## config.mk

```make
export PLATFORM = ihp-sg13g2
export DESIGN_NAME = ball_controller_flat
export DESIGN_NICKNAME = d
export VERILOG_FILES = /design/src/rtl/ball_if.sv /design/src/rtl/ball_controller.sv /design/src/flat_wrapper.sv
export SDC_FILE = /design/constraint.sdc
export NUM_CORES = 1
export LEC_CHECK = 0
export BUFFER_PORTS_ARGS = -buffer_cell sg13g2_buf_2
export CORE_MARGIN = 24
export CORE_UTILIZATION = 57
export DETAILED_ROUTE_END_ITERATION = 8
export GPL_ROUTABILITY_DRIVEN = 0
export PLACE_DENSITY = 0.82
export SYNTH_ARGS = -nofsm -noshare
export SYNTH_HDL_FRONTEND = slang
export SYNTH_SLANG_ARGS = --single-unit
export TNS_END_PERCENT = 10
```

## constraint.sdc

```tcl
create_clock -name clk -period 2.2 [get_ports clk]
set_clock_uncertainty 0.15 [all_clocks]
set_input_delay 0.44 -clock clk [delete_from_list [all_inputs] [get_ports clk]]
set_output_delay 0.44 -clock clk [all_outputs]
set_load 0.01 [all_outputs]
```

## src/rtl/ball_if.sv

```systemverilog
// Ball controller signal bundle: frame/pixel-pipeline inputs and ball state outputs.
// master = pixel pipeline / frame timing side, slave = ball_controller.
interface ball_if;
  logic       frame_start;
  logic       serve;
  logic [9:0] paddle_x;
  logic [9:0] hpos;
  logic [8:0] vpos;
  logic       in_ball;
  logic       in_brick;
  logic       in_paddle;
  logic [9:0] x;
  logic [8:0] y;
  logic       ball_active;
  logic       brick_hit;
  logic       lost;

  modport master (
    output frame_start, serve, paddle_x, hpos, vpos, in_ball, in_brick, in_paddle,
    input  x, y, ball_active, brick_hit, lost
  );

  modport slave (
    input  frame_start, serve, paddle_x, hpos, vpos, in_ball, in_brick, in_paddle,
    output x, y, ball_active, brick_hit, lost
  );
endinterface

```

## src/rtl/ball_controller.sv

```systemverilog
// Breakout ball motion sequencer: holds the ball on the paddle until served,
// gathers overlap evidence during the frame and moves/reflects it once per frame.
// Optional macro BALL_SPEEDUP_EN: every 8th paddle-touching frame raises the
// step size by one pixel (max 4); the step returns to BALL_SPEED on SERVE entry.
//
// state    | meaning
// S_SERVE  | ball parked on the paddle, follows paddle_x
// S_PLAY   | ball moving, collision evidence being collected
// S_UPDATE | single cycle: reflect, step, detect loss
// S_LOST   | ball out of play, waiting for serve
module ball_controller #(
  parameter int BALL_WIDTH = 5,
  parameter int BALL_SPEED = 2,
  parameter int SCREEN_W   = 640,
  parameter int SCREEN_H   = 480,
  parameter int PADDLE_TOP = 456
) (
  input logic   clk,
  input logic   reset,
  ball_if.slave bus
);
  localparam int HALF = BALL_WIDTH / 2;
  localparam logic signed [10:0] HALF_S  = 11'(HALF);
  localparam logic signed [10:0] XMAX_S  = 11'(SCREEN_W - 1 - HALF);
  localparam logic signed [10:0] YLOST_S = 11'(SCREEN_H - 1 + HALF);
  localparam logic [8:0]         Y_SERVE = 9'(PADDLE_TOP - HALF - 1);
  localparam logic [9:0]         X_RESET = 10'(SCREEN_W / 2);

  typedef enum logic [1:0] {S_SERVE, S_PLAY, S_UPDATE, S_LOST} state_t;

  state_t     state_q, state_d;
  logic [9:0] x_q, x_d;
  logic [8:0] y_q, y_d;
  logic       dir_right_q, dir_right_d, dir_down_q, dir_down_d;
  logic       active_q, active_d, brick_hit_q, brick_hit_d, lost_q, lost_d;
  logic       hit_l_q, hit_l_d, hit_r_q, hit_r_d, hit_t_q, hit_t_d, hit_b_q, hit_b_d;
  logic       brick_seen_q, brick_seen_d;
  logic       hit_evt, dx, dy;
  logic [2:0] speed;
  logic signed [10:0] sx, sy, px, spd, nx, ny;

  assign hit_evt = bus.in_ball && (bus.in_brick || bus.in_paddle);
  assign sx  = {1'b0, x_q};
  assign sy  = {2'b0, y_q};
  assign px  = {1'b0, bus.paddle_x};
  assign spd = {8'b0, speed};

  // Next-state, motion arithmetic and sticky collision flags.
  always_comb begin
    state_d      = state_q;
    x_d          = x_q;
    y_d          = y_q;
    dir_right_d  = dir_right_q;
    dir_down_d   = dir_down_q;
    active_d     = active_q;
    brick_hit_d  = 1'b0;
    lost_d       = 1'b0;
    hit_l_d      = hit_l_q;
    hit_r_d      = hit_r_q;
    hit_t_d      = hit_t_q;
    hit_b_d      = hit_b_q;
    brick_seen_d = brick_seen_q;
    dx           = dir_right_q;
    dy           = dir_down_q;
    nx           = sx;
    ny           = sy;
    case (state_q)
      S_SERVE: begin
        active_d = 1'b1;
        y_d      = Y_SERVE;
        if (px < HALF_S)      x_d = 10'(HALF_S);
        else if (px > XMAX_S) x_d = 10'(XMAX_S);
        else                  x_d = bus.paddle_x;
        if (bus.frame_start && bus.serve) begin
          dir_right_d  = 1'b1;
          dir_down_d   = 1'b0;
          hit_l_d      = 1'b0;
          hit_r_d      = 1'b0;
          hit_t_d      = 1'b0;
          hit_b_d      = 1'b0;
          brick_seen_d = 1'b0;
          state_d      = S_PLAY;
        end
      end
      S_PLAY: begin
        // A collision on the frame_start cycle still counts for this frame.
        if (hit_evt) begin
          if ({1'b0, bus.hpos} < sx) hit_l_d = 1'b1;
          if ({1'b0, bus.hpos} > sx) hit_r_d = 1'b1;
          if ({2'b0, bus.vpos} < sy) hit_t_d = 1'b1;
          if ({2'b0, bus.vpos} > sy) hit_b_d = 1'b1;
          if (bus.in_brick) brick_seen_d = 1'b1;
        end
        if (bus.frame_start) state_d = S_UPDATE;
      end
      S_UPDATE: begin
        if (hit_l_q && !hit_r_q)      dx = 1'b1;
        else if (hit_r_q && !hit_l_q) dx = 1'b0;
        else if (hit_l_q && hit_r_q)  dx = !dir_right_q;
        if (hit_t_q && !hit_b_q)      dy = 1'b1;
        else if (hit_b_q && !hit_t_q) dy = 1'b0;
        else if (hit_t_q && hit_b_q)  dy = !dir_down_q;
        // Walls override object reflection; there is no bottom wall.
        if (!dx && (sx - spd) < HALF_S)     dx = 1'b1;
        else if (dx && (sx + spd) > XMAX_S) dx = 1'b0;
        if (!dy && (sy - spd) < HALF_S)     dy = 1'b1;
        nx = dx ? sx + spd : sx - spd;
        if (nx < HALF_S)      nx = HALF_S;
        else if (nx > XMAX_S) nx = XMAX_S;
        ny = dy ? sy + spd : sy - spd;
        if (ny < HALF_S) ny = HALF_S;
        x_d          = nx[9:0];
        y_d          = ny[8:0];
        dir_right_d  = dx;
        dir_down_d   = dy;
        brick_hit_d  = brick_seen_q;
        hit_l_d      = 1'b0;
        hit_r_d      = 1'b0;
        hit_t_d      = 1'b0;
        hit_b_d      = 1'b0;
        brick_seen_d = 1'b0;
        if (ny > YLOST_S) begin
          lost_d   = 1'b1;
          active_d = 1'b0;
          state_d  = S_LOST;
        end else begin
          state_d  = S_PLAY;
        end
      end
      S_LOST: begin
        active_d = 1'b0;
        if (bus.frame_start && bus.serve) begin
          active_d = 1'b1;
          state_d  = S_SERVE;
        end
      end
      default: state_d = S_SERVE;
    endcase
  end

  // State and output registers with synchronous reset.
  always_ff @(posedge clk) begin
    if (reset) begin
      state_q      <= S_SERVE;
      x_q          <= X_RESET;
      y_q          <= Y_SERVE;
      dir_right_q  <= 1'b1;
      dir_down_q   <= 1'b0;
      active_q     <= 1'b1;
      brick_hit_q  <= 1'b0;
      lost_q       <= 1'b0;
      hit_l_q      <= 1'b0;
      hit_r_q      <= 1'b0;
      hit_t_q      <= 1'b0;
      hit_b_q      <= 1'b0;
      brick_seen_q <= 1'b0;
    end else begin
      state_q      <= state_d;
      x_q          <= x_d;
      y_q          <= y_d;
      dir_right_q  <= dir_right_d;
      dir_down_q   <= dir_down_d;
      active_q     <= active_d;
      brick_hit_q  <= brick_hit_d;
      lost_q       <= lost_d;
      hit_l_q      <= hit_l_d;
      hit_r_q      <= hit_r_d;
      hit_t_q      <= hit_t_d;
      hit_b_q      <= hit_b_d;
      brick_seen_q <= brick_seen_d;
    end
  end

`ifdef BALL_SPEEDUP_EN
  logic       paddle_seen_q, paddle_seen_d;
  logic [2:0] hits_q, hits_d, speed_q, speed_d;

  // Count paddle-touching frames; each wrap of the counter adds a pixel of speed.
  always_comb begin
    paddle_seen_d = paddle_seen_q;
    hits_d        = hits_q;
    speed_d       = speed_q;
    if (state_q == S_PLAY && bus.in_ball && bus.in_paddle) paddle_seen_d = 1'b1;
    if (state_q == S_UPDATE) begin
      paddle_seen_d = 1'b0;
      if (paddle_seen_q) begin
        hits_d = hits_q + 3'd1;
        if (hits_q == 3'd7 && speed_q < 3'd4) speed_d = speed_q + 3'd1;
      end
    end
    if (state_q == S_SERVE && state_d == S_PLAY) paddle_seen_d = 1'b0;
    if (state_q != S_SERVE && state_d == S_SERVE) begin
      hits_d  = 3'd0;
      speed_d = 3'(BALL_SPEED);
    end
  end

  // Speed-up bookkeeping registers.
  always_ff @(posedge clk) begin
    if (reset) begin
      paddle_seen_q <= 1'b0;
      hits_q        <= 3'd0;
      speed_q       <= 3'(BALL_SPEED);
    end else begin
      paddle_seen_q <= paddle_seen_d;
      hits_q        <= hits_d;
      speed_q       <= speed_d;
    end
  end

  assign speed = speed_q;
`else
  assign speed = 3'(BALL_SPEED);
`endif

  assign bus.x           = x_q;
  assign bus.y           = y_q;
  assign bus.ball_active = active_q;
  assign bus.brick_hit   = brick_hit_q;
  assign bus.lost        = lost_q;
endmodule
```

## src/flat_wrapper.sv

```systemverilog
// flat-port wrapper written by rule: the top's interface ports become plain ports
module ball_controller_flat 
#(
  parameter int BALL_WIDTH = 5,
  parameter int BALL_SPEED = 2,
  parameter int SCREEN_W   = 640,
  parameter int SCREEN_H   = 480,
  parameter int PADDLE_TOP = 456
)
  (clk, reset, bus_frame_start, bus_serve, bus_paddle_x, bus_hpos, bus_vpos, bus_in_ball, bus_in_brick, bus_in_paddle, bus_x, bus_y, bus_ball_active, bus_brick_hit, bus_lost);
  ball_if bus_i ();
  input logic clk;
  input logic reset;
  input wire logic [$bits(bus_i.frame_start)-1:0] bus_frame_start;
  input wire logic [$bits(bus_i.serve)-1:0] bus_serve;
  input wire logic [$bits(bus_i.paddle_x)-1:0] bus_paddle_x;
  input wire logic [$bits(bus_i.hpos)-1:0] bus_hpos;
  input wire logic [$bits(bus_i.vpos)-1:0] bus_vpos;
  input wire logic [$bits(bus_i.in_ball)-1:0] bus_in_ball;
  input wire logic [$bits(bus_i.in_brick)-1:0] bus_in_brick;
  input wire logic [$bits(bus_i.in_paddle)-1:0] bus_in_paddle;
  output wire logic [$bits(bus_i.x)-1:0] bus_x;
  output wire logic [$bits(bus_i.y)-1:0] bus_y;
  output wire logic [$bits(bus_i.ball_active)-1:0] bus_ball_active;
  output wire logic [$bits(bus_i.brick_hit)-1:0] bus_brick_hit;
  output wire logic [$bits(bus_i.lost)-1:0] bus_lost;
  assign bus_i.frame_start = bus_frame_start;
  assign bus_i.serve = bus_serve;
  assign bus_i.paddle_x = bus_paddle_x;
  assign bus_i.hpos = bus_hpos;
  assign bus_i.vpos = bus_vpos;
  assign bus_i.in_ball = bus_in_ball;
  assign bus_i.in_brick = bus_in_brick;
  assign bus_i.in_paddle = bus_in_paddle;
  assign bus_x = bus_i.x;
  assign bus_y = bus_i.y;
  assign bus_ball_active = bus_i.ball_active;
  assign bus_brick_hit = bus_i.brick_hit;
  assign bus_lost = bus_i.lost;
  ball_controller #(.BALL_WIDTH(BALL_WIDTH), .BALL_SPEED(BALL_SPEED), .SCREEN_W(SCREEN_W), .SCREEN_H(SCREEN_H), .PADDLE_TOP(PADDLE_TOP)) u_core (.clk(clk), .reset(reset), .bus(bus_i));
endmodule
```

Word-level counts from Yosys, hierarchy flattened
Cells that the tools add are included.
{"block": "word_totals", "regBits": 31, "in_bits": 36, "out_inout_bits": 22, "wordCells": 128}
{"block": "classes", "n_mux": 51, "bitwise": 1, "addsub": 4, "order_cmp": 13, "eq_ne": 13, "n_reduce_logical": 33}
{"operator": "< comparator 11 x 3 -> 1 bit, second input constant", "n": 4}
{"operator": "2-to-1 mux 11 bit", "n": 4}
{"operator": "2-to-1 mux 10 bit", "n": 4}
{"operator": "2-to-1 mux 1 bit", "n": 28}
{"operator": "greater-than comparator 11 bit, second input constant", "n": 2}
{"operator": "one-hot mux 10 bit (2 select lines)", "n": 1}
{"operator": "AND reduction 4 bit", "n": 5}
{"operator": "one-hot mux 1 bit (3 select lines)", "n": 6}
{"operator": "one-hot mux 9 bit (2 select lines)", "n": 1}
{"operator": "inequality test 2 x 1 -> 1 bit, second input constant", "n": 8}
{"operator": "adder 10 x 2 -> 11 bit, second input constant", "n": 1}
{"operator": "greater-than comparator 11 x 10 -> 1 bit, second input constant", "n": 1}
{"operator": "logical AND 1 bit", "n": 11}
{"operator": "subtractor 10 x 2 -> 11 bit, second input constant", "n": 1}
{"operator": "adder 9 x 2 -> 10 bit, second input constant", "n": 1}
{"operator": "greater-than comparator 10 bit", "n": 1}
{"operator": "greater-than comparator 10 bit, second input constant", "n": 1}
{"operator": "< comparator 10 bit", "n": 1}
{"operator": "< comparator 10 x 2 -> 1 bit, second input constant", "n": 1}
{"operator": "subtractor 9 x 2 -> 10 bit, second input constant", "n": 1}
{"operator": "greater-than comparator 9 bit", "n": 1}
{"operator": "< comparator 9 bit", "n": 1}
{"operator": "zero test 1 bit", "n": 8}
{"operator": "2-to-1 mux 2 bit", "n": 4}
{"operator": "other kinds (13)", "n": 18}

Logic depth before layout (Yosys ltp)
Gate-level depths: netlist of the first run.
{"block": "depth", "depth_word": 16, "ltp_mapped": 9}

Worst setup path before layout of the first run
OpenSTA, ideal clock, no wires.
{"block": "synth_path", "path_type": "register -> register", "startpoint": "register u_core.y_q[4], in the netlist u_core.bus.y[4]", "endpoint": "register u_core.lost_q, in the netlist u_core.bus.lost", "t_required_ps": 1920, "path_buffers": 1, "stages_incl_launch_ff": 9, "synth_period_minus_slack_ps": 1597, "arrival_time_ps": 1317, "setup_slack_ps": 603, "cell_sequence": "dfrbpq_1 > buf_8 > or4_1 > nor4_2 > mux2_1 > a221oi_1 > or4_1 > a21oi_1 > nor3_1"}
{"block": "synth_between", "elab_chain_len": 11, "word_cells_on_any_way": 12}
{"item": "start: declaration", "line": "ball_controller.sv:33", "source": "logic [8:0] y_q, y_d;"}
{"item": "start signal: assignment", "line": "ball_controller.sv:160", "source": "y_q <= y_d;"}
{"item": "subtractor 9 x 2 -> 10 bit", "line": "ball_controller.sv:106, ball_controller.sv:110"}
{"item": "< comparator 11 x 3 -> 1 bit", "line": "ball_controller.sv:106", "source": "if (!dy && (sy - spd) < HALF_S) dy = 1'b1;"}
{"item": "logical AND 1 bit", "line": "ball_controller.sv:106"}
{"item": "2-to-1 mux 1 bit", "line": "ball_controller.sv:106"}
{"item": "2-to-1 mux 1 bit", "line": "ball_controller.sv:67", "source": "case (state_q)"}
{"item": "2-to-1 mux 11 bit *", "line": "ball_controller.sv:110", "source": "ny = dy ? sy + spd : sy - spd;"}
{"item": "< comparator 11 x 3 -> 1 bit", "line": "ball_controller.sv:111", "source": "if (ny < HALF_S) ny = HALF_S;"}
{"item": "2-to-1 mux 11 bit *", "line": "ball_controller.sv:111"}
{"item": "2-to-1 mux 11 bit *", "line": "ball_controller.sv:67"}
{"item": "greater-than comparator 11 x 10 -> 1 bit *", "line": "ball_controller.sv:122", "source": "if (ny > YLOST_S) begin"}
{"item": "2-to-1 mux 1 bit *", "line": "ball_controller.sv:122"}
{"item": "end signal: assignment", "line": "ball_controller.sv:165", "source": "lost_q <= lost_d;"}
{"item": "end: declaration", "line": "ball_controller.sv:35", "source": "logic active_q, active_d, brick_hit_q, brick_hit_d, lost_q, lost_d;"}
Every way passes the cells marked *; elsewhere a longest branch is shown, timed or not. The select of a mux whose other input is x is not followed.
A chain may end at the register's enable or synchronous reset.

Final worst setup path of the first run
{"block": "layout_path", "startpoint": "register u_core.x_q[7], in the netlist u_core.bus.x[7]", "endpoint": "register u_core.x_q[0], in the netlist u_core.bus.x[0]"}
{"block": "layout_between", "elab_chain_len": 11, "word_cells_on_any_way": 15}
{"item": "start: declaration", "line": "ball_controller.sv:32", "source": "logic [9:0] x_q, x_d;"}
{"item": "start signal: assignment", "line": "ball_controller.sv:145", "source": "x_q <= X_RESET;"}
{"item": "start signal: assignment", "line": "ball_controller.sv:159", "source": "x_q <= x_d;"}
{"item": "adder 10 x 2 -> 11 bit", "line": "ball_controller.sv:105, ball_controller.sv:107"}
{"item": "greater-than comparator 11 bit", "line": "ball_controller.sv:105", "source": "else if (dx && (sx + spd) > XMAX_S) dx = 1'b0;"}
{"item": "logical AND 1 bit", "line": "ball_controller.sv:105"}
{"item": "2-to-1 mux 1 bit", "line": "ball_controller.sv:105"}
{"item": "2-to-1 mux 1 bit", "line": "ball_controller.sv:104", "source": "if (!dx && (sx - spd) < HALF_S) dx = 1'b1;"}
{"item": "2-to-1 mux 1 bit", "line": "ball_controller.sv:67"}
{"item": "2-to-1 mux 11 bit *", "line": "ball_controller.sv:107", "source": "nx = dx ? sx + spd : sx - spd;"}
{"item": "greater-than comparator 11 bit", "line": "ball_controller.sv:109", "source": "else if (nx > XMAX_S) nx = XMAX_S;"}
{"item": "2-to-1 mux 10 bit", "line": "ball_controller.sv:109"}
{"item": "2-to-1 mux 10 bit *", "line": "ball_controller.sv:108", "source": "if (nx < HALF_S) nx = HALF_S;"}
{"item": "one-hot mux 10 bit (2 select lines) *", "line": "ball_controller.sv:67"}
Marked as above.

==> results of run 1 <==
## per-stage QoR
step	cells	power (mW)	worst slack, ns	hold WS (ns)	util
floorplan	408	0.953	0.603	0.113	-
global placement	471	1.03	0.440	0.132	0.696
detailed placement	471	1.03	0.401	0.139	0.696
CTS	481	1.33	0.378	0.160	0.713
global route	481	1.39	0.204	0.177	0.713
finish	481	1.33	0.346	0.155	0.713
## cell families (layout without fill, tap and decap cells)
kind of cell,Yosys count,in the layout,share of synthesized area
other,1,31,0.00149
AOI/OAI and AO/OA,105,105,0.228
xor gates and xnor gates,9,9,0.0268
buffers and inverters,42,115,0.0660
and+or+nand+nor,185,185,0.346
muxes,5,5,0.0186
DFF,31,31,0.312
## power groups by stage
stage / logic, mW / clock network, mW / registers (mW)
2_1_floorplan: 0.160 / 0 / 0.793
3_3_place_gp: 0.226 / 0 / 0.800
3_5_place_dp: 0.231 / 0 / 0.800
4_1_cts: 0.233 / 0.307 / 0.792
5_1_grt: 0.260 / 0.331 / 0.795
6_report: 0.238 / 0.301 / 0.792
## synthesized netlist by cell type (8+ instances only)
cell type and instances:
nand3_1 18, a22oi_1 12, a21oi_1 28, nor4_1 11, nand2_1 34, and2_1 10
buf_1 8, o21ai_1 35, nor3_1 10, inv_1 27, a21o_1 14, a221oi_1 16
nor2b_1 11, dfrbpq_1 31, or2_1 10, nor2_1 36, nand2b_1 18
## critical path, stage by stage, from the launching register on
cell,delay [ns]
dfrbpq_1,0.21
buf_1,0.14
nor4_2,0.19
a22oi_1,0.14
nand3b_1,0.14
a221oi_1,0.25
nand2_1,0.18
a21o_1,0.14
a221oi_1,0.15
## area by class of cell
cell class | count | area (µm²)
flip-flops and latches | 31 | 1520
repair buffers | 77 | 662
clock buffers | 9 | 131
tie cells | 31 | 225
fillers | 444 | 2300
clock inverters | 1 | 5.44
inverters | 28 | 154
multi-input cells | 304 | 3020
## routing by layer
metal   GRT usage  share of wire
Metal5          0              0
Metal4    0.00211          0.036
Metal3      0.142           0.48
Metal2      0.184           0.49
## worst paths after layout
check                                          to  slack (ns)                        startpoint
hold reg to reg   u_core.bus.brick_hit$_SDFF_PP0_        0.16  u_core.brick_seen_q$_SDFFE_PP0P_
setup reg to reg     u_core.bus.x[0]$_SDFFE_PP0P_        0.35      u_core.bus.x[7]$_SDFFE_PP0P_
hold / removal    u_core.bus.brick_hit$_SDFF_PP0_        0.16  u_core.brick_seen_q$_SDFFE_PP0P_
setup / recovery     u_core.bus.x[0]$_SDFFE_PP0P_        0.35      u_core.bus.x[7]$_SDFFE_PP0P_
==> results.md, run 1 <==
* Outcome: finished, final reports clean
* Antenna violations before repair at 0
* CP arrival at around 1.8 ns
* Share of post-route cells with drive strength above 1 at 0.146
* Ys Warns at 1
* CP required at approximately 2.1 ns
* First-pass GRT wire length at ~18,000 µm
* Dpl hpwl at 9540 µm
* Post-CTS sizing at 0
* Commonest cells after routing, fill and taps aside: buf_2, nor2_1, o21ai_1, nand2_1
* Port Buffers at 57
* Relative slew margins at 0.836
* Pleak at approximately 160 nW
* Grt ovf at 0
* Via density at a little over 6
* Global Route Usage Sum at 0.0807
* Worst Path Class, Setup: reg2reg
* CTS tree: built
* Area share of the largest cell type after synthesis at 0.312
* Critical path fanouts, max at 6
* Cell Area, Placed at 5580 µm²
* Switching Power at a little over 0.3 mW
* Largest net degree at the start of global routing at 9
* Post-synth top area cell: dfrbpq_1
* Max-fanout violation count at 0
* Commonest non-fill, non-tap cell in the layout: buf_2
* DRC viols at 0
* Register area share after synthesis at 0.312
* Int Power at just over 1 mW
* Initial DRC count at ~250
* Die X at between 100 and 150 µm
* Sequential fraction of design power at 0.595
* Initial cell density of the core at 0.607
* WL Metal2 at between 5000 and 6000 µm
* Drt wl/cell at between 20 and 25 µm
* Site row count at 23
* Max Cap Violations at 0
* Minimum clock period at about 1.9 ns
* WL final at about 12,000 µm
* Hold path cells at 1
* Die ar. at around 20,000 µm²
* Nets at about 520
* Reg clk slew, reported paths at about 0.040 ns
* TritonCTS Buffers at 9
* Worst skew pair latency at roughly 0.23 ns
* CP Capture Type: flop
* Synth cell types at 33
* Synth-to-Final Area Change at 17.4%
* DR WL Metal3 at approximately 5500 µm
* Max reg flops at 10
* Sw Share at 0.234
* Via count at just under 3,000
* Tcrit/Tclk final at 0.843
* Hold_buf cts at 0
* Synthesized flop and latch total at 31
* Startpoint Class: flop
* I/O pins at 58
* Tapcells at 0
* Worst R2R Path Depth at 8
* CORE AREA at 8010 µm²
* CTS root buf: buf_4
* Vias in the first global route at between 3,000 and 4,000
* Hold/Removal Path Class: reg2reg
* Maximum vdd drop at 2240 µV
* Least-Margin Pin Slew at a little over 0.4 ns
* Post-synthesis cell count at 378
* Final Max Slew Viols at 0
* Fin. Hold Viols at 0
* Metal4 wire length at approximately 420 µm
* Setup violations, final at 0
* Antenna Nets Post-Route at 0
* H-tree levels at 3
* Syn Area/Cell at ~13 µm²
* Ant. Diodes at 0
* Ys flop type: dfrbpq_1
* Unrepaired setup endpoints after global routing: false
* Final instance area at approximately 5700 µm²
* Syn Std Cell Area at between 4000 and 5000 µm²
* Clock Power Share at 0.226
* CTS sink cnt at 31
* Pwr dens at approximately 230 nW/µm²
* Fin Setup TNS at 0 ns
* Fmax at roughly 540 MHz
* Comb pwr share at 0.179
* Post-CTS Setup Inserts at 0
* Die Height at about 140 µm
* Top cells by area, synth: dfrbpq_1, o21ai_1, nor2_1
* CTS Buffer Depth at 2
* Drt pass-1 iters at 4
(Power assumes the default switching activity.)
==> inputs of run 2 (changes only) <==
--- a/config.mk
+++ b/config.mk
@@ -7,10 +7,10 @@
 export LEC_CHECK = 0
 export BUFFER_PORTS_ARGS = -buffer_cell sg13g2_buf_2
 export CORE_MARGIN = 24
-export CORE_UTILIZATION = 57
+export CORE_UTILIZATION = 52
 export DETAILED_ROUTE_END_ITERATION = 8
 export GPL_ROUTABILITY_DRIVEN = 0
-export PLACE_DENSITY = 0.82
+export PLACE_DENSITY = 0.79
 export SYNTH_ARGS = -nofsm -noshare
 export SYNTH_HDL_FRONTEND = slang
 export SYNTH_SLANG_ARGS = --single-unit
==> constraint.sdc (replaced) <==
create_clock -name clk -period 1.5 [get_ports clk]
set_clock_uncertainty 0.15 [all_clocks]
set_input_delay 0.3 -clock clk [delete_from_list [all_inputs] [get_ports clk]]
set_output_delay 0.3 -clock clk [all_outputs]
set_load 0.01 [all_outputs]
==> run 2 against run 1 <==
The flow now finishes with violations (setup timing). Global-route usage increased by 0.16 points. Design area increased by 12%. First-iteration DRC count increased by 26%. Sequential cell count unchanged. Setup slack got worse by 0.51 ns. Register-to-register slack got worse by 0.51 ns. Clock power increased by 59%. Non-clock buffer count increased by 71. Wire length increased by 9.3%. Clock-buffer cell count increased by 6. Critical path depth increased by 1. Critical path type unchanged. Critical endpoint is now u_core.state_q[1]$_SDFFE_PP0P_. Largest cell class unchanged.
==> results.md, run 2 (synthesized netlist as in run 1, its figures left out) <==
* Global Route Usage Sum at 0.0823 (+0.00163)
* Dpl ws at -0.124 ns (-0.525 ns)
* Nets at 589 (+14%)
* Tcrit/Tclk final at 1.11 (+0.266)
* Fin Setup TNS at -0.659 ns (-0.659 ns)
* Via count at 3,317 (+12%)
* Largest net degree at the start of global routing at 9 (unchanged)
* Grt ovf at 0 (unchanged)
* Worst skew pair latency at 0.22 ns (about the same)
* Die Height at 145 µm (+3.1%)
* CP Capture Type: flop
* WL Metal2 at 6120 µm (+7.6%)
* CTS sink cnt at 31 (unchanged)
* Share of post-route cells with drive strength above 1 at 0.183 (+0.0373)
* Worst Path Class, Setup: reg2reg
* Hold_buf cts at 0 (unchanged)
* CTS Buffer Depth at 2 (unchanged)
* Via density at 5.94 (-3.9%)
* Max Cap Violations at 0 (unchanged)
* Startpoint Class: flop
* Hold path cells at 2 (+1)
* H-tree levels at 3 (unchanged)
* Die X at 145 µm (+3.1%)
* WL final at 12,700 µm (+9.3%)
* Antenna violations before repair at 0 (unchanged)
* Commonest non-fill, non-tap cell in the layout: buf_1
* I/O pins at 58 (unchanged)
* Final Max Slew Viols at 0 (unchanged)
* Minimum clock period at 1.66 ns (-0.191 ns)
* Antenna Nets Post-Route at 0 (unchanged)
* Commonest cells after routing, fill and taps aside: buf_1, buf_2, nor2_1, o21ai_1, nand2_1
* Fin. Hold Viols at 0 (unchanged)
* CTS root buf: buf_4
* Worst R2R Path Depth at 9 (+1)
* Unrepaired setup endpoints after global routing: true
* Site row count at 24 (+4.3%)
* Dpl hpwl at 10,500 µm (+10%)
* CP required at 1.45 ns (-0.66 ns)
* Hold_sp: reset
* Final instance area at 6380 µm² (+12%)
* Dpl cells at 534 (+13%)
* R2R Setup Slk at -0.16 ns (-0.51 ns)
* Worst r2r src: u_core.bus.y[1]$_SDFFE_PP0P_
* Fmax at 602 MHz (+12%)
* Least-Margin Pin Slew at 0.276 ns (-0.136 ns)
* R2R Path End: u_core.state_q[1]$_SDFFE_PP0P_
* Die ar. at 20,900 µm² (+6.3%)
* Relative slew margins at 0.890 (+0.0542)
* PnR Total Power at 2.05 mW (+54%)
* Cell Area, Placed at 6060 µm² (+8.6%)
* Synth-to-Final Area Change at 31.1%
* Tapcells at 0 (unchanged)
* Outcome: complete, but fails checks
* Max-fanout violation count at 0 (unchanged)
* Metal4 wire length at 664 µm (+60%)
* Hold Worst Slack at 0.108 ns (-0.0468 ns)
* Maximum vdd drop at 3910 µV (+75%)
* Vias in the first global route at 3,400 (+10%)
* Pleak at 179 nW (+11%)
* Max reg flops at 10 (unchanged)
* First-pass GRT wire length at 20,400 µm (+11%)
* Critical path fanouts, max at 5 (-1)
* Pwr dens at 322 nW/µm² (+38%)
* Hold endpoint: u_core.brick_seen_q$_SDFFE_PP0P_
* Initial cell density of the core at 0.556 (-0.0514)
* Finished Core Util at 0.729 (+0.0157)
* Hold/Removal Path Class: in2reg
* CTS tree: built
* Ant. Diodes at 0 (unchanged)
* Setup WS post-layout at -0.162 ns (-0.509 ns)
* CP arrival at 1.61 ns (-0.16 ns)
* DRC viols at 0 (unchanged)
* Reg clk slew, reported paths at 0.04 ns (about the same)
* Drt pass-1 iters at 4 (unchanged)
* TritonCTS Buffers at 9 (unchanged)
* CORE AREA at 8750 µm² (+9.2%)
* Setup violations, final at 12 (+12)
* Port Buffers at 57 (unchanged)
* DR WL Metal3 at 5920 µm (+7.0%)
* Initial DRC count at 311 (+26%)
* Fin cells at 558 (+16%)
* Failing checks: setup timing
* Drt wl/cell at 22.8 µm (-5.8%)
[run 2: cell types whose count changed in the layout (fill, tap and decap cells not counted), moves of 7 or more]
| cell | change |
|---|---|
| buf_1 | +64 |
| buf_2 | +11 |
| dfrbpq_1 | -7 |
| dfrbpq_2 | +7 |
[run 2: routing by layer]
layer | GRT usage | share of wire
Metal2 | 0.194 | 0.48
Metal3 | 0.135 | 0.47
Metal4 | 0.00665 | 0.052
Metal5 | 0 | 0.0014
[run 2: how the worst max path moves through the flow]
stage	start	to	slack, ns
after floorplan	u_core.bus.y[4]$_SDFFE_PP0P_	u_core.bus.lost$_SDFF_PP0_	-0.06
after global placement	u_core.bus.y[1]$_SDFFE_PP0P_	u_core.bus.lost$_SDFF_PP0_	-0.13
after detailed placement	u_core.bus.y[4]$_SDFFE_PP0P_	u_core.bus.lost$_SDFF_PP0_	-0.12
after CTS	u_core.bus.y[4]$_SDFFE_PP0P_	u_core.state_q[1]$_SDFFE_PP0P_	-0.11
after global routing	u_core.bus.y[1]$_SDFFE_PP0P_	u_core.state_q[1]$_SDFFE_PP0P_	-0.26
final	u_core.bus.y[1]$_SDFFE_PP0P_	u_core.state_q[1]$_SDFFE_PP0P_	-0.16
[run 2: layout make-up]
cell class | instances | area [µm²]
inverters | 28 | 158
repair buffers | 148 | 1210
clock inverters | 1 | 5.44
tie cells | 31 | 225
clock buffers | 15 | 174
fillers | 451 | 2370
flip-flops and latches | 31 | 1530
multi-input cells | 304 | 3080
[run 2: power by group]
group          switching [mW]  internal [mW]  total, mW
Clock                   0.214          0.266      0.480
Sequential             0.0257           1.13       1.16
Combinational           0.235          0.181      0.417
[run 2: timing repair]
item	in CTS	in global routing
setup buffers	7	1
pin swaps	8	7
gates cloned	0	0
gates resized for setup	14	9
endpoints found under the setup margin	13	18
[run 2: critical path, cell delays in order, from the launching register on]
cell and delay (ns):
dfrbpq_2 0.20, or4_1 0.24, buf_1 0.09, nor4_1 0.12
a21o_1 0.13, a22oi_1 0.08, or4_1 0.26, buf_1 0.09
a21o_1 0.11, o21ai_1 0.08
==> inputs of run 3 (changes only) <==
--- a/config.mk
+++ b/config.mk
@@ -5,12 +5,13 @@
 export SDC_FILE = /design/constraint.sdc
 export NUM_CORES = 1
 export LEC_CHECK = 0
+export ABC_AREA = 1
 export BUFFER_PORTS_ARGS = -buffer_cell sg13g2_buf_2
 export CORE_MARGIN = 24
-export CORE_UTILIZATION = 52
+export CORE_UTILIZATION = 51
 export DETAILED_ROUTE_END_ITERATION = 8
 export GPL_ROUTABILITY_DRIVEN = 0
-export PLACE_DENSITY = 0.79
+export PLACE_DENSITY = 0.78
 export SYNTH_ARGS = -nofsm -noshare
 export SYNTH_HDL_FRONTEND = slang
 export SYNTH_SLANG_ARGS = --single-unit
==> run 3 against run 2 <==
The flow still finishes with violations (setup timing). Design area rose by 1.7%. Sequential cell count is the same. Wire length decreased by 1.3%. First-iteration DRC count grew 2.3%. Critical path type unchanged. Highest routed layer unchanged.
==> results.md, run 3 <==
* Main combinational cell family by area after synthesis: simple AND/OR/NAND/NOR gates
* Top-count cell post-synth: inv_1
* Ys Warns at 1 (unchanged)
* Final Max Slew Viols at 0 (unchanged)
* Max reg flops at 10 (unchanged)
* Ant. Diodes at 0 (unchanged)
* Share of post-route cells with drive strength above 1 at 0.202 (+0.0188)
* I/O pins at 58 (unchanged)
* Pwr dens at 357 nW/µm² (+11%)
* Register area share after synthesis at 0.329 (+0.0168)
* R2R Path End: u_core.bus.x[0]$_SDFFE_PP0P_
* Die Height at 143 µm (-1.1%)
* Grt ovf at 0 (unchanged)
* H-tree levels at 3 (unchanged)
* Vias in the first global route at 3,339 (-1.8%)
* CP arrival at 2.02 ns (+0.41 ns)
* Commonest cells after routing, fill and taps aside: buf_1, inv_1, buf_2, nand2_1, nor2_1
* Dpl hpwl at 10,200 µm (-3.3%)
* Top cells by area, synth: dfrbpq_1, nand2_1, inv_1
* Site row count at 24 (unchanged)
* Fin Setup TNS at -6.54 ns (-5.88 ns)
* Crit path cell chain: nand3_1 -> nor3_2 -> nand3_1 -> nand2_1 -> nand2_1 -> nand2_2 -> nand2_2 -> buf_1 -> nand2_2 -> nand3_1 -> nor2_2 -> nand2_2 -> nand2_2 -> nand2_2 -> nand2_2 -> nand3_1 -> nor2b_2
* Finished Core Util at 0.753 (+0.0237)
* Crit-path most repeated cell: nand2_2
* Largest net degree at the start of global routing at 9 (unchanged)
* CP Capture Type: flop
* CTS root buf: buf_4
* Antenna Nets Post-Route at 0 (unchanged)
* Hold endpoint: u_core.brick_seen_q$_SDFFE_PP0P_
* CP required at 1.46 ns (about the same)
* Drt wl/cell at 20.4 µm (-10%)
* Mux cell area share after synthesis at 0 (-0.0186)
* CORE AREA at 8620 µm² (-1.5%)
* Worst r2r src: u_core.bus.x[1]$_SDFFE_PP0P_
* Post-synth top area cell: dfrbpq_1
* First-pass GRT wire length at 19,600 µm (-3.6%)
* Nets at 646 (+9.7%)
* Syn Area/Cell at 11.6 µm² (-9.6%)
* Synthesized flop and latch total at 31 (unchanged)
* CTS tree: built
* Setup WS post-layout at -0.555 ns (-0.393 ns)
* Hold/Removal Path Class: in2reg
* PnR Total Power at 2.32 mW (+13%)
* Tcrit/Tclk final at 1.37 (+0.262)
* Top post-synthesis cells by count: inv_1, nand2_1, nor2_1
* Startpoint Class: flop
* Least-Margin Pin Slew at 0.245 ns (-0.0309 ns)
* Die ar. at 20,500 µm² (-2.2%)
* Unrepaired setup endpoints after global routing: true
* Ys flop type: dfrbpq_1
* Die X at 143 µm (-1.1%)
* Syn Std Cell Area at 4620 µm² (-5.1%)
* Hold_sp: bus_in_brick
* Via count at 3,405 (+2.7%)
* Worst skew pair latency at 0.23 ns (about the same)
* Simple-gate portion of the synthesized area at 0.344 (-0.00216)
* Max Cap Violations at 0 (unchanged)
* TritonCTS Buffers at 9 (unchanged)
* CTS Buffer Depth at 2 (unchanged)
* Relative slew margins at 0.902 (+0.0123)
* Antenna violations before repair at 0 (unchanged)
* Initial cell density of the core at 0.536 (-0.0204)
* Commonest non-fill, non-tap cell in the layout: buf_1
* Setup violations, final at 20 (+8)
* Global Route Usage Sum at 0.0846 (+0.00226)
* Hold path cells at 3 (+1)
* Area share of the largest cell type after synthesis at 0.329 (+0.0168)
* Critical path fanouts, max at 6 (+1)
* Tapcells at 0 (unchanged)
* Via density at 5.54 (-6.9%)
* Synth-to-Final Area Change at 40.6%
* Reg clk slew, reported paths at 0.04 ns (about the same)
* Maximum vdd drop at 4830 µV (+23%)
* Fin. Hold Viols at 0 (unchanged)
* Fmax at 487 MHz (-19%)
* Metal4 wire length at 718 µm (+8.1%)
* Worst R2R Path Depth at 17 (+8)
* Post-synthesis compound-gate area fraction at 0.188 (-0.0400)
* XOR/XNOR share of the synthesized area at 0.0409 (+0.0140)
* Post-synthesis cell count at 397 (+5.0%)
* DR WL Metal3 at 5600 µm (-5.5%)
* WL final at 12,600 µm (-1.3%)
* R2R Setup Slk at -0.56 ns (-0.39 ns)
* CTS sink cnt at 31 (unchanged)
* Max-fanout violation count at 0 (unchanged)
* Minimum clock period at 2.06 ns (+0.393 ns)
* WL Metal2 at 6220 µm (+1.6%)
* Drt pass-1 iters at 4 (unchanged)
* CP peak stage delay at 0.20 ns (-0.06 ns)
* Initial DRC count at 318 (+2.3%)
* Pleak at 164 nW (-8.1%)
* Worst Path Class, Setup: reg2reg
* Failing checks: setup timing
* DRC viols at 0 (unchanged)
* Port Buffers at 57 (unchanged)
* CP max stage cell: nor3_2
* Synth cell types at 29 (-12%)
* Outcome: complete, but fails checks
-- run 3: cell count changes after synthesis, moves of 11 or more --
| cell | delta |
|---|---|
| inv_1 | +44 |
| nand2_1 | +24 |
| a221oi_1 | -14 |
| nand2b_1 | -13 |
| nor2_1 | +13 |
| nand2_2 | +12 |
| a21o_1 | -11 |
-- run 3: power breakdown --
| group | internal (mW) | switching (mW) | total [mW] |
|---|---|---|---|
| sequential | 1.15 | 0.0234 | 1.17 |
| combinational | 0.279 | 0.374 | 0.653 |
| clock | 0.266 | 0.228 | 0.495 |
| total | 1.69 | 0.625 | 2.32 |
-- run 3: stage by stage --
step / cell area [µm²] / hold slack (ns) / cells / setup WS [ns]
CTS: 6380 / 0.110 / 612 / -0.426
floorplan: 4840 / 0.107 / 427 / -0.353
detailed placement: 6130 / 0.116 / 588 / -0.460
global placement: 6130 / 0.120 / 588 / -0.347
finish: 6490 / 0.121 / 615 / -0.555
global route: 6490 / 0.108 / 615 / -0.717
-- run 3: worst max-delay path by stage --
stage	startpoint	to	slack [ns]	cells past startpoint
6_report	u_core.bus.x[1]$_SDFFE_PP0P_	u_core.bus.x[0]$_SDFFE_PP0P_	-0.56	17
3_3_place_gp	u_core.bus.x[1]$_SDFFE_PP0P_	u_core.bus.x[4]$_SDFFE_PP0P_	-0.35	16
4_1_cts	u_core.bus.x[3]$_SDFFE_PP0P_	u_core.bus.x[0]$_SDFFE_PP0P_	-0.43	20
3_5_place_dp	u_core.bus.x[1]$_SDFFE_PP0P_	u_core.bus.x[0]$_SDFFE_PP0P_	-0.46	18
5_1_grt	u_core.bus.x[1]$_SDFFE_PP0P_	u_core.bus.x[2]$_SDFFE_PP0P_	-0.72	18
2_1_floorplan	u_core.bus.x[1]$_SDFFE_PP0P_	u_core.bus.x[4]$_SDFFE_PP0P_	-0.35	16
-- run 3: per-layer routing --
layer / vias to the layer above / share of wire / track usage
Metal5: - / 0.0024 / 0
Metal4: 3 / 0.057 / 0.00252
Metal2: 1525 / 0.49 / 0.207
Metal1: 1727 / - / -
Metal3: 150 / 0.45 / 0.137
-- run 3: cells by family (layout without fill, tap and decap cells) --
kind of cell | Yosys count | count (layout)
buffers and inverters | 76 | 264
and+or+nand+nor | 187 | 187
xor gates and xnor gates | 13 | 13
other | 1 | 31
AOI/OAI and AO/OA | 89 | 89
DFF | 31 | 31
-- run 3: cell type report --
class	count	area [µm²]
inverter	72	396
tie	31	225
clock inverter	1	5.44
sequential	31	1520
timing repair buffer	176	1440
clock buffer	15	174
fill	439	2130
multi-input combinational	289	2720
-- run 3: repair_timing --
| item | in CTS | in global routing |
|---|---|---|
| pin swaps | 7 | 4 |
| hold buffers | 0 | 0 |
| resized for setup | 6 | 21 |
| endpoints found under the setup margin | 20 | 25 |
| setup buffers | 8 | 3 |
-- run 3: critical path, delay by kind of cell, from the launching register on --
kind          cells  cell delay, ns
flops             1            0.19
buf+inv           1            0.11
simple gates     16            1.50
